<file path="src/rtl/pipe_stage_reg.sv">
// Pipeline stage register with valid/ready handshake and sync flush.
// SKID=1 adds a second entry so that up_ready is registered.
module pipe_stage_reg #(
    parameter int DATA_W = 165,
    parameter int CTRL_W = 4,
    parameter int SKID   = 1
) (
    input  logic              clk,
    input  logic              nrst,
    input  logic              flush,
    input  logic              up_valid,
    output logic              up_ready,
    input  logic [DATA_W-1:0] up_data,
    input  logic [CTRL_W-1:0] up_ctrl,
    output logic              dn_valid,
    input  logic              dn_ready,
    output logic [DATA_W-1:0] dn_data,
    output logic [CTRL_W-1:0] dn_ctrl,
    output logic [1:0]        occupancy
);

    typedef enum logic [1:0] {
        S_EMPTY = 2'd0,
        S_ONE   = 2'd1,
        S_FULL  = 2'd2
    } state_t;

    generate
        if (SKID != 0) begin : g_skid

            state_t              state_q;
            logic                valid_q;
            logic                rdy_q;
            logic [1:0]          occ_q;
            logic [DATA_W-1:0]   main_data_q;
            logic [CTRL_W-1:0]   main_ctrl_q;
            logic [DATA_W-1:0]   skid_data_q;
            logic [CTRL_W-1:0]   skid_ctrl_q;
            logic                accept;
            logic                drain;

            assign accept = up_valid & rdy_q;
            assign drain  = valid_q & dn_ready;

            // Main/skid FSM; every output is a register so dn_ready never reaches up_ready.
            always_ff @(posedge clk or negedge nrst) begin
                if (!nrst) begin
                    state_q     <= S_EMPTY;
                    valid_q     <= 1'b0;
                    rdy_q       <= 1'b1;
                    occ_q       <= 2'd0;
                    main_data_q <= '0;
                    main_ctrl_q <= '0;
                    skid_data_q <= '0;
                    skid_ctrl_q <= '0;
                end else if (flush) begin
                    state_q     <= S_EMPTY;
                    valid_q     <= 1'b0;
                    rdy_q       <= 1'b1;
                    occ_q       <= 2'd0;
                    main_ctrl_q <= '0;
                end else begin
                    unique case (state_q)
                        S_EMPTY: begin
                            if (accept) begin
                                main_data_q <= up_data;
                                main_ctrl_q <= up_ctrl;
                                valid_q     <= 1'b1;
                                occ_q       <= 2'd1;
                                state_q     <= S_ONE;
                            end
                        end
                        S_ONE: begin
                            if (accept && drain) begin
                                main_data_q <= up_data;
                                main_ctrl_q <= up_ctrl;
                            end else if (accept) begin
                                skid_data_q <= up_data;
                                skid_ctrl_q <= up_ctrl;
                                rdy_q       <= 1'b0;
                                occ_q       <= 2'd2;
                                state_q     <= S_FULL;
                            end else if (drain) begin
                                valid_q     <= 1'b0;
                                occ_q       <= 2'd0;
                                state_q     <= S_EMPTY;
                            end
                        end
                        S_FULL: begin
                            if (drain) begin
                                main_data_q <= skid_data_q;
                                main_ctrl_q <= skid_ctrl_q;
                                rdy_q       <= 1'b1;
                                occ_q       <= 2'd1;
                                state_q     <= S_ONE;
                            end
                        end
                        default: begin
                            valid_q <= 1'b0;
                            rdy_q   <= 1'b1;
                            occ_q   <= 2'd0;
                            state_q <= S_EMPTY;
                        end
                    endcase
                end
            end

            assign up_ready  = rdy_q;
            assign dn_valid  = valid_q;
            assign dn_data   = main_data_q;
            assign dn_ctrl   = valid_q ? main_ctrl_q : '0;
            assign occupancy = occ_q;

        end else begin : g_single

            logic                valid_q;
            logic                valid_d;
            logic [DATA_W-1:0]   data_q;
            logic [DATA_W-1:0]   data_d;
            logic [CTRL_W-1:0]   ctrl_q;
            logic [CTRL_W-1:0]   ctrl_d;
            logic                rdy;
            logic                accept;
            logic                drain;

            assign rdy    = dn_ready | ~valid_q;
            assign accept = up_valid & rdy;
            assign drain  = valid_q & dn_ready;

            // Next state: flush squashes, accept reloads, a lone drain empties.
            always_comb begin
                valid_d = valid_q;
                data_d  = data_q;
                ctrl_d  = ctrl_q;
                if (flush) begin
                    valid_d = 1'b0;
                    ctrl_d  = '0;
                end else if (accept) begin
                    valid_d = 1'b1;
                    data_d  = up_data;
                    ctrl_d  = up_ctrl;
                end else if (drain) begin
                    valid_d = 1'b0;
                end
            end

            // Single holding register.
            always_ff @(posedge clk or negedge nrst) begin
                if (!nrst) begin
                    valid_q <= 1'b0;
                    data_q  <= '0;
                    ctrl_q  <= '0;
                end else begin
                    valid_q <= valid_d;
                    data_q  <= data_d;
                    ctrl_q  <= ctrl_d;
                end
            end

            assign up_ready  = rdy;
            assign dn_valid  = valid_q;
            assign dn_data   = data_q;
            assign dn_ctrl   = valid_q ? ctrl_q : '0;
            assign occupancy = {1'b0, valid_q};

        end
    endgenerate

endmodule

</file>
<file path="config.mk">
export PLATFORM = ihp-sg13g2
export DESIGN_NAME = pipe_stage_reg
export DESIGN_NICKNAME = d
export VERILOG_FILES = /design/src/rtl/pipe_stage_reg.sv
export SDC_FILE = /design/constraint.sdc
export NUM_CORES = 1
export LEC_CHECK = 0
export ABC_CLOCK_PERIOD_IN_PS = 1800
export BUFFER_PORTS_ARGS = -buffer_cell sg13g2_buf_2
export CAP_MARGIN = 10
export CORE_MARGIN = 20
export CORE_UTILIZATION = 35
export CTS_BUF_LIST = sg13g2_buf_2
export DETAILED_ROUTE_END_ITERATION = 7
export HOLD_SLACK_MARGIN = 0.08
export SETUP_SLACK_MARGIN = 0.2
export SLEW_MARGIN = 40
export SYNTH_ARGS = -nofsm -noshare
export SYNTH_HDL_FRONTEND = slang
export SYNTH_SLANG_ARGS = --single-unit
</file>
<file path="constraint.sdc">
create_clock -name clk -period 1.8 [get_ports clk]
set_clock_uncertainty 0.05 [all_clocks]
set_input_delay 0.36 -clock clk [delete_from_list [all_inputs] [get_ports clk]]
set_output_delay 0.36 -clock clk [all_outputs]
set_load 0.1 [all_outputs]
</file>
==> metrics, run 1 <==
outcome complete, but fails checks; failing checks fanout limit; Antenna diodes 0; Tcrit/Tclk final 82.5%; Top cell by count, worst path mux2_1; Root Buffer buf_2; clock slew at reported path FFs 0.06 ns; clock buffer depth 3; GRT Total Usage 7.40%; pin count of the biggest net entering global routing 17; reported leakage power 2.95 uW; antenna-violating nets left 0; Max Clk Rate 0.673 GHz; Switch Pwr 9000 uW; vias in the first global route 11559; Arrival @ worst endpoint 1.85 ns; fin crit period 1.49 ns; Reg power frac 56.0%; CP max stage cell dfrbpq_1; Hold Violations, Final 0; CTS tree done; Logic pwr share 32.0%; syn nets 1135; chip width 322 um; r2r worst-path depth 6; placed cell count 1418; worst skew pair latency 0.56 ns; Cell Area, Synth 0.0278 mm2; synthesized area per cell 28.9 um2; hpwl dp 44100 um; RSZ-0062 raised after global routing yes; WL/cell 33.9 um; # Taps 0; crit-path max FO 8; critical path class reg2reg; storage element area 0.0168 mm2; Starting Density 35.8%; Vias/cell 5.68; total power 27500 uW; Final Non-Filler Cells 1756; Max Slew Vio Count 0; final setup violation count 0; Worst Max-Slew Pin Slew 0.314 ns; max incr delay on CP 0.31 ns; first-pass GRT wire length 87500 um; Num CTS Buffers 101; multi-input logic area 0.00957 mm2; critical path cell sequence nand2b_1 > buf_4 > buf_2 > buf_1 > mux2_1 > mux2_1; sequential share of the synthesized area 60.2%; FF-to-FF Start occupancy[0]$_DFFE_PN0P_; cell count after synthesis 961; Worst Setup EP dn_data[112]$_DFFE_PN0P_; Hold WS 0.245 ns; max-fanout violation count 1; Max Cap Viol 0; FF+latch count, synth 342; die area 0.104 mm2; Clk pwr share 12.0%; sw frac 32.7%; Crit. End Element register; drt first pass iters 4; Worst VDD drop 6630 uV; clk sinks 342; end of the worst register-to-register path dn_data[112]$_DFFE_PN0P_; FILL cells 4284; core footprint 0.0777 mm2; synth-to-layout area growth 27.4%; antenna violations before repair 1; power per cell area 776 mW/mm2; DR iter-0 viols 317; share of post-route cells with drive strength above 1 31.3%; # DRC 0; worst reg2reg setup slack 0.31 ns; I/O Buffers 346; GRT Residual Overflow 0; row count 73; # nets final 1872; Crit path required time 2.17 ns; DRT Wirelength 59600 um; TNS Setup 0 ns; Placer Congestion 0.571; synth unique cells 21; worst hold path class in2async; CP Launch Type register; Pint 18500 uW; H-Tree Depth 4; boundary pin count 347; Max-slew headroom 87.5%; die height 322 um; worst setup path startpoint occupancy[0]$_DFFE_PN0P_; Synth Flop Type dfrbpq_1; Synth warnings 1; DR vias 9968
[repair_timing]
| item | in CTS | in global routing |
|---|---|---|
| endpoints found under the setup margin | 95 | 8 |
| resized for setup | 14 | 9 |
| setup buffers | 2 | 2 |
| hold buffers | 173 | 0 |
| hold endpoints to repair | 340 | 0 |
[critical path: cells and delay by family, from the launching register on]
| family | cells | cell delay [ns] |
|---|---|---|
| mux | 2 | 0.33 |
| simple gates | 1 | 0.14 |
| buf+inv | 3 | 0.49 |
| flops | 1 | 0.31 |
[metal layers]
layer / wire length, um / vias up / track usage (%)
Metal1: - / 5234 / -
Metal2: 29700 / 4665 / 16.7
Metal3: 29400 / 63 / 13.2
Metal4: 435 / 6 / 0.0289
Metal5: 31 / - / 0
[Yosys cell counts (2+ instances only)]
library cell    n  share of area [%]
a21oi_1         6               0.20
o21ai_1         4               0.13
nand2b_1        3              0.098
buf_4          22                1.1
buf_2           2              0.065
nor3_1          2              0.065
buf_16         13                2.1
nor2b_2         2              0.091
nand2_1        10               0.26
inv_1           2              0.039
nand2_2         2              0.078
buf_1           6               0.16
mux2_1        503                 33
buf_8          22                1.9
and2_1          6               0.20
nor2b_1         4               0.13
a22oi_1         3               0.12
dfrbpq_1      342                 60
nor2_1          5               0.13
[cells in the final DEF, fill, tap and decap left out, types with 2 or more instances in the layout]
| master | instances |
|---|---|
| buf_8 | 22 |
| nand2_1 | 10 |
| buf_2 | 498 |
| a21oi_1 | 6 |
| inv_4 | 2 |
| nor2b_2 | 2 |
| buf_4 | 13 |
| nor2_1 | 5 |
| mux2_1 | 503 |
| buf_1 | 106 |
| inv_1 | 42 |
| a22oi_1 | 3 |
| nor2b_1 | 4 |
| o21ai_1 | 4 |
| nand2_2 | 2 |
| dlygate4sd3_1 | 173 |
| nor3_1 | 2 |
| inv_2 | 6 |
| and2_1 | 5 |
| dfrbpq_2 | 2 |
| nand2b_1 | 3 |
| dfrbpq_1 | 340 |
[worst min path at each step]
stage	start	to	cells past startpoint
6_report	nrst	g_skid.skid_data_q[81]$_DFFE_PN0P_	2
3_5_place_dp	dn_data[42]$_DFFE_PN0P_	dn_data[42]$_DFFE_PN0P_	1
3_3_place_gp	g_skid.skid_data_q[77]$_DFFE_PN0P_	g_skid.skid_data_q[77]$_DFFE_PN0P_	1
4_1_cts	flush	up_ready$_DFFE_PN1P_	3
5_1_grt	flush	up_ready$_DFFE_PN1P_	3
2_1_floorplan	g_skid.skid_data_q[154]$_DFFE_PN0P_	g_skid.skid_data_q[154]$_DFFE_PN0P_	1
[registers in the layout, indices dropped and copies added, names as in the netlist]
name	flops
dn_valid	1
g_skid.skid_ctrl_q	4
dn_data	165
g_skid.skid_data_q	165
up_ready	1
g_skid.main_ctrl_q	4
occupancy	2
[stage by stage]
step	setup slack [ns]	area (um2)	util, %
floorplan	0.305	27800	-
global route	0.159	35400	45.6
detailed placement	0.174	31100	40.0
CTS	0.204	35400	45.5
global placement	0.179	31100	40.0
finish	0.314	35400	45.6
[power groups by stage]
stage | registers (uW) | clock network, uW | logic [uW]
2_1_floorplan | 19700 | 0 | 2350
3_3_place_gp | 15500 | 0 | 8490
3_5_place_dp | 15500 | 0 | 8560
4_1_cts | 15400 | 3350 | 8830
5_1_grt | 15600 | 3730 | 9170
6_report | 15400 | 3310 | 8800
[area by class of cell]
cell class                 count  area share (%)
sequential                   342            47.3
multi-input combinational    552            27.0
timing repair buffer         699            22.0
clock buffer                 113            2.89
clock inverter                48           0.799
inverter                       2          0.0307
[cell families after synthesis]
group	after synthesis	synth area share [%]
multiplexers	503	32.8
flip-flops	342	60.2
buffers and inverters	67	5.39
AND/OR/NAND/NOR	36	1.13
AO/OA/AOI/OAI	13	0.443
Power figures use the tool's default switching activity.
==> inputs of run 2 (changes only) <==
--- a/config.mk
+++ b/config.mk
@@ -5,7 +5,7 @@
 export SDC_FILE = /design/constraint.sdc
 export NUM_CORES = 1
 export LEC_CHECK = 0
-export ABC_CLOCK_PERIOD_IN_PS = 1800
+export ABC_CLOCK_PERIOD_IN_PS = 1200
 export BUFFER_PORTS_ARGS = -buffer_cell sg13g2_buf_2
 export CAP_MARGIN = 10
 export CORE_MARGIN = 20
==> constraint.sdc (replaced) <==
create_clock -name clk -period 1.2 [get_ports clk]
set_clock_uncertainty 0.05 [all_clocks]
set_input_delay 0.24 -clock clk [delete_from_list [all_inputs] [get_ports clk]]
set_output_delay 0.24 -clock clk [all_outputs]
set_load 0.1 [all_outputs]
==> run 2 against run 1 <==
Net effect:
- the flow finishes with violations (fanout limit, setup timing)
- design area increased by 27%
- non-clock buffer count increased by 201
- power increased by 85%
- cell count increased by 11%
- sequential cell count unchanged
- largest power group unchanged
- core utilization increased by 12 points
- wire length increased by 25%
- largest cell class unchanged
- critical path depth decreased by 3
- highest routed layer is now Metal4
- clock power increased by 57%
==> metrics, run 2 (synthesized netlist as in run 1, its figures left out) <==
Setup WS post-layout -0.125 ns (was 0.314 ns); Placer Congestion 0.558 (was 0.571); share of post-route cells with drive strength above 1 41.4% (was 31.3%); Arrival @ worst endpoint 1.03 ns (was 1.85 ns); routed wl Metal4 1430 um (was 435 um); total power 50800 uW (was 27500 uW); # Taps 0 (unchanged); Reg power frac 48.2% (was 56.0%); clock slew at reported path FFs 0.05 ns (was 0.06 ns); I/O Buffers 346 (unchanged); first-pass GRT wire length 105000 um (was 87500 um); TNS Setup -9.04 ns (was 0 ns); Switch Pwr 15700 uW (was 9000 uW); Clk pwr share 10.2% (was 12.0%); die height 322 um (unchanged); critical path class reg2out (was reg2reg); fin crit period 1.32 ns; final setup violation count 274 (was 0); Num CTS Buffers 100 (was 101); clk sinks 342 (unchanged); RSZ-0062 raised after global routing yes (unchanged); Crit. End Element primary output (was register); core footprint 0.0777 mm2 (unchanged); reported leakage power 2.66 uW (was 2.95 uW); chip width 322 um (unchanged); end of the worst register-to-register path g_skid.skid_data_q[18]$_DFFE_PN0P_ (was dn_data[112]$_DFFE_PN0P_); pin count of the biggest net entering global routing 17 (unchanged); CP max stage cell dfrbpq_2 (was dfrbpq_1); outcome complete, but fails checks (unchanged); WL Metal2 42600 um (was 29700 um); DRT Wirelength 74600 um (was 59600 um); DR vias 11327 (was 9968); most common cell after layout, fill and taps aside mux2_1 (unchanged); failing checks fanout limit, setup timing (was fanout limit); boundary pin count 347 (unchanged); GRT Residual Overflow 0 (unchanged); hold buffer count at cts 173 (unchanged); Vias/cell 5.79 (was 5.68); commonest non-fill, non-tap cells in the layout 503 x mux2_1, 329 x buf_2, 234 x buf_1, 187 x buf_16, 174 x dfrbpq_1 (was 503 x mux2_1, 498 x buf_2, 340 x dfrbpq_1, 173 x dlygate4sd3_1, 106 x buf_1); row count 73 (unchanged); HP Start dn_ready; vias in the first global route 12487 (was 11559); FILL cells 3456 (was 4284); Metal3 routed WL 30500 um (was 29400 um); Max Clk Rate 0.755 GHz; Root Buffer buf_2 (unchanged); Logic pwr share 41.5% (was 32.0%); antenna-violating nets left 0 (unchanged); # DRC 0 (unchanged); hold depth 6; Hold Violations, Final 0 (unchanged); worst skew pair latency 0.55 ns (was 0.56 ns); # nets final 2072 (was 1872); antenna violations before repair 1 (unchanged); Worst Max-Slew Pin Slew 0.266 ns (was 0.314 ns); hpwl dp 44200 um (was 44100 um); Starting Density 35.8% (unchanged); synth-to-layout area growth 61.4% (was 27.4%); hold path endpoint occupancy[0]$_DFFE_PN0P_; critical path cell sequence buf_8 > and2_2 > buf_8 (was nand2b_1 > buf_4 > buf_2 > buf_1 > mux2_1 > mux2_1); H-Tree Depth 4 (unchanged); storage element area 0.0171 mm2 (was 0.0168 mm2); Tcrit/Tclk final 110%; clock buffer depth 3 (unchanged); Worst VDD drop 11900 uV (was 6630 uV); max incr delay on CP 0.21 ns (was 0.31 ns); DR iter-0 viols 576 (was 317); Top Family by Delay on Critical Path flip-flops (was buffers and inverters); sw frac 30.9% (was 32.7%); worst hold path class in2reg (was in2async); Top cell by count, worst path buf_8 (was mux2_1); worst path bufs/invs 2 (was 3); multi-input logic area 0.00963 mm2 (was 0.00957 mm2); crit-path max FO 5 (was 8); Pint 35100 uW (was 18500 uW); WL/cell 38.1 um (was 33.9 um); CTS tree done (unchanged); CP Launch Type register (unchanged); power per cell area 1130 mW/mm2 (was 776 mW/mm2); max-fanout violation count 1 (unchanged); Crit path required time 0.91 ns (was 2.17 ns); die area 0.104 mm2 (unchanged); FF-to-FF Start dn_valid$_DFFE_PN0P_ (was occupancy[0]$_DFFE_PN0P_); GRT Total Usage 9.00% (was 7.40%); Max Slew Vio Count 0 (unchanged); worst reg2reg setup slack -0.11 ns (was 0.31 ns); drt first pass iters 5 (was 4); Max Cap Viol 0 (unchanged); Max-slew headroom 89.4% (was 87.5%); r2r worst-path depth 9 (was 6)
## run 2: cell count changes in the layout (fill, tap and decap cells not counted), sizes merged
cell       previous run  this run
buf                 639       843
inv                  50        44
antennanp             0         1
## run 2: power groups by stage
stage,Sequential [uW],Combinational (uW),Clock [uW]
3_5_place_dp,23300,13100,0
3_3_place_gp,23200,13000,0
4_1_cts,24400,20300,5040
2_1_floorplan,29500,3610,0
6_report,24500,21100,5200
5_1_grt,24800,21800,5740
## run 2: how the worst max path moves through the flow
stage,from,endpoint,slack [ns],cells after the start
floorplan,occupancy[1]$_DFFE_PN0P_,dn_data[0]$_DFFE_PN0P_,-0.09,8
global placement,up_valid,dn_data[103]$_DFFE_PN0P_,-0.17,8
detailed placement,up_valid,dn_data[103]$_DFFE_PN0P_,-0.20,8
CTS,dn_valid$_DFFE_PN0P_,dn_ctrl[2],-0.19,3
global route,dn_valid$_DFFE_PN0P_,dn_ctrl[0],-0.29,3
finish,dn_valid$_DFFE_PN0P_,dn_ctrl[2],-0.12,3
## run 2: tightest hold or removal path, delay by kind of cell
kind	cells	cell delay, ns
buf+inv	2	0.14
compound gates	2	0.10
simple gates	2	0.09
## run 2: per-layer routing
layer / share of wire [%] / global-route usage [%] / vias up
Metal5: 0 / 0 / -
Metal4: 1.9 / 0.223 / 0
Metal3: 41 / 13.5 / 195
Metal2: 57 / 23.3 / 5480
Metal1: - / - / 5652
## run 2: per-stage QoR
step	hold slack (ns)	area, um2	cells	util (%)	setup slack (ns)
floorplan	0.249	28100	961	-	-0.0909
global placement	0.258	32400	1436	41.6	-0.172
detailed placement	0.259	32400	1439	41.6	-0.202
CTS	-0.0402	44300	1904	56.9	-0.192
global route	-0.0773	44900	1954	57.8	-0.293
finish	0.0241	44900	1955	57.8	-0.125
## run 2: timing repair
item / CTS / global route
endpoints found under the setup margin: 510 / 515
setup buffers: 134 / 50
endpoints found under the hold margin: 386 / 1
cloned: 0 / 0
pin swaps: 2 / 1
resized for setup: 725 / 23
## run 2: area by class of cell
| class | instances | share of cell area, % |
|---|---|---|
| flip-flops and latches | 342 | 38.0 |
| repair buffers | 900 | 37.6 |
| multi-input cells | 552 | 21.4 |
| clock buffers | 116 | 2.34 |
| clock inverters | 42 | 0.553 |
| inverters | 2 | 0.0364 |
| diodes | 1 | 0.0121 |
==> inputs of run 3 (changes only) <==
--- a/config.mk
+++ b/config.mk
@@ -11,8 +11,10 @@
 export CORE_MARGIN = 20
 export CORE_UTILIZATION = 35
 export CTS_BUF_LIST = sg13g2_buf_2
+export CTS_CLUSTER_DIAMETER = 40
 export DETAILED_ROUTE_END_ITERATION = 7
 export HOLD_SLACK_MARGIN = 0.08
+export PLACE_DENSITY_LB_ADDON = 0.1
 export SETUP_SLACK_MARGIN = 0.2
 export SLEW_MARGIN = 40
 export SYNTH_ARGS = -nofsm -noshare
==> run 3 against run 2 <==
Net effect:
- the flow still finishes with violations (fanout limit, setup timing)
- global-route usage fell by 0.86 points
- non-clock buffer count increased by 42
- first-iteration DRC count fell by 43%
- largest power group unchanged
- critical path type unchanged
- sequential power hardly changed
- power decreased by 1.8%
- critical path depth is the same
- count of clock-buffer cells in the layout fell by 19
- wire length decreased by 10%
- highest routed layer is now Metal5
==> metrics, run 3 (synthesized netlist as in run 1, its figures left out) <==
Max Clk Rate 0.741 GHz (was 0.755 GHz); CP Launch Type register (unchanged); TNS Setup -5.24 ns (was -9.04 ns); Placer Congestion 0.545 (was 0.558); most common cell after layout, fill and taps aside mux2_1 (unchanged); hold depth 3 (was 6); H-Tree Depth 4 (unchanged); fin crit period 1.35 ns (was 1.32 ns); power per cell area 1060 mW/mm2 (was 1130 mW/mm2); clock slew at reported path FFs 0.06 ns (was 0.05 ns); clock buffer depth 3 (unchanged); first-pass GRT wire length 96500 um (was 105000 um); worst skew pair latency 0.55 ns (about the same); worst setup path startpoint dn_valid$_DFFE_PN0P_ (unchanged); antenna violations before repair 1 (unchanged); critical path class reg2out (unchanged); Worst Max-Slew Pin Slew 0.251 ns (was 0.266 ns); synth-to-layout area growth 68.7% (was 61.4%); commonest non-fill, non-tap cells in the layout 503 x mux2_1, 305 x buf_2, 231 x buf_1, 221 x buf_16, 182 x dlygate4sd3_1 (was 503 x mux2_1, 329 x buf_2, 234 x buf_1, 187 x buf_16, 174 x dfrbpq_1); Max Cap Viol 0 (unchanged); pin count of the biggest net entering global routing 17 (unchanged); Crit. End Element primary output (unchanged); WL/cell 33.5 um (was 38.1 um); # DRC 0 (unchanged); DRT Wirelength 66900 um (was 74600 um); GRT Total Usage 8.15% (was 9.00%); Worst VDD drop 14700 uV (was 11900 uV); Setup WS post-layout -0.150 ns (was -0.125 ns); DR vias 10808 (was 11327); max-fanout violation count 1 (unchanged); reported leakage power 2.55 uW (was 2.66 uW); Max Slew Vio Count 0 (unchanged); worst path bufs/invs 2 (unchanged); failing checks fanout limit, setup timing (unchanged); core footprint 0.0777 mm2 (unchanged); # nets final 2111 (was 2072); pre-CTS setup slack -0.163 ns (was -0.202 ns); hpwl dp 45300 um (was 44200 um); max incr delay on CP 0.21 ns (about the same); Top Family by Delay on Critical Path flip-flops (unchanged); GRT Residual Overflow 0 (unchanged); Crit path required time 0.91 ns (about the same); FF-to-FF Start occupancy[1]$_DFFE_PN0P_ (was dn_valid$_DFFE_PN0P_); die height 322 um (unchanged); worst hold path class in2reg (unchanged); drt first pass iters 4 (was 5); vias in the first global route 12475 (was 12487); r2r worst-path depth 14 (was 9); DR iter-0 viols 326 (was 576); Hold Violations, Final 0 (unchanged); chip width 322 um (unchanged); Vias/cell 5.42 (was 5.79); HP Start up_data[120] (was dn_ready); clk sinks 342 (unchanged); die area 0.104 mm2 (unchanged); Root Buffer buf_2 (unchanged); critical path cell sequence buf_8 > and2_2 > buf_16 (was buf_8 > and2_2 > buf_8); RSZ-0062 raised after global routing yes (unchanged); boundary pin count 347 (unchanged); crit-path max FO 5 (unchanged); Max-slew headroom 90.0% (was 89.4%); CP max stage cell dfrbpq_2 (unchanged); final setup violation count 195 (was 274); Tcrit/Tclk final 112% (was 110%); share of post-route cells with drive strength above 1 43.1% (was 41.4%); Num CTS Buffers 97 (was 100); outcome complete, but fails checks (unchanged); antenna-violating nets left 0 (unchanged); Arrival @ worst endpoint 1.06 ns (was 1.03 ns); row count 73 (unchanged); Starting Density 35.8% (unchanged); FILL cells 3489 (was 3456); I/O Buffers 346 (unchanged); WP depth 3 (unchanged); CTS tree done (unchanged); Antenna diodes 0 (was 1); # Taps 0 (unchanged)
-- run 3: cell types whose count changed in the layout (fill, tap and decap cells not counted), moves of 3 or more --
cell | before | now
buf_16 | 187 | 221
buf_8 | 68 | 94
buf_2 | 329 | 305
buf_4 | 25 | 6
inv_4 | 2 | 18
inv_2 | 8 | 23
inv_1 | 34 | 21
dlygate4sd3_1 | 173 | 182
buf_1 | 234 | 231
-- run 3: tightest hold or removal path: stages --
cell and delay [ns]:
dlygate4sd3_1 0.34, buf_2 0.07, mux2_1 0.09
-- run 3: what timing repair did --
action                                  in CTS  in global routing
endpoints found under the setup margin     509                514
endpoints found under the hold margin      375                  9
gates resized for setup                    788                 69
setup buffers                              162                 53
pin swaps                                    2                  6
hold buffers                               173                  9
-- run 3: cell type report --
| class | count | area (um2) | area share, % |
|---|---|---|---|
| Timing Repair Buffer | 942 | 18900 | 40.2 |
| Sequential cell | 342 | 17100 | 36.4 |
| Multi-Input combinational cell | 552 | 9640 | 20.6 |
| Clock buffer | 97 | 880 | 1.88 |
| Clock inverter | 60 | 461 | 0.982 |
| Inverter | 2 | 16.3 | 0.0348 |
-- run 3: path summary, 6_finish.rpt --
kind	endpoint	slack, ns
worst max-delay path	dn_ctrl[3]	-0.15
worst min-delay path	g_skid.skid_data_q[120]$_DFFE_PN0P_	0.20
worst max register to register	up_ready$_DFFE_PN1P_	-0.13
worst min register to register	g_skid.skid_data_q[26]$_DFFE_PN0P_	0.27
max in group asynchronous	g_skid.skid_data_q[140]$_DFFE_PN0P_	0.37
min in group asynchronous	g_skid.skid_data_q[98]$_DFFE_PN0P_	0.40
-- run 3: layer usage --
metal	global-route usage (%)	routed length [um]
Metal5	0	28
Metal4	0.0289	293
Metal3	13.2	29400
Metal2	20.0	37200
-- run 3: stage by stage --
stage	instance area [um2]	util [%]	instances	hold slack, ns	power (uW)
after floorplan	28100	-	961	0.249	33100
after global placement	32500	41.8	1441	0.258	36400
after detailed placement	32500	41.8	1441	0.259	36400
after CTS	45400	58.4	1933	0.142	49300
after global routing	46900	60.4	1995	0.0760	51600
final	46900	60.4	1995	0.203	49900
-- run 3: power breakdown --
part	internal, uW	total [uW]	switching (uW)
Combinational	11100	20600	9520
Clock	1880	5080	3200
Sequential	21800	24200	2440
Total	34800	49900	15200
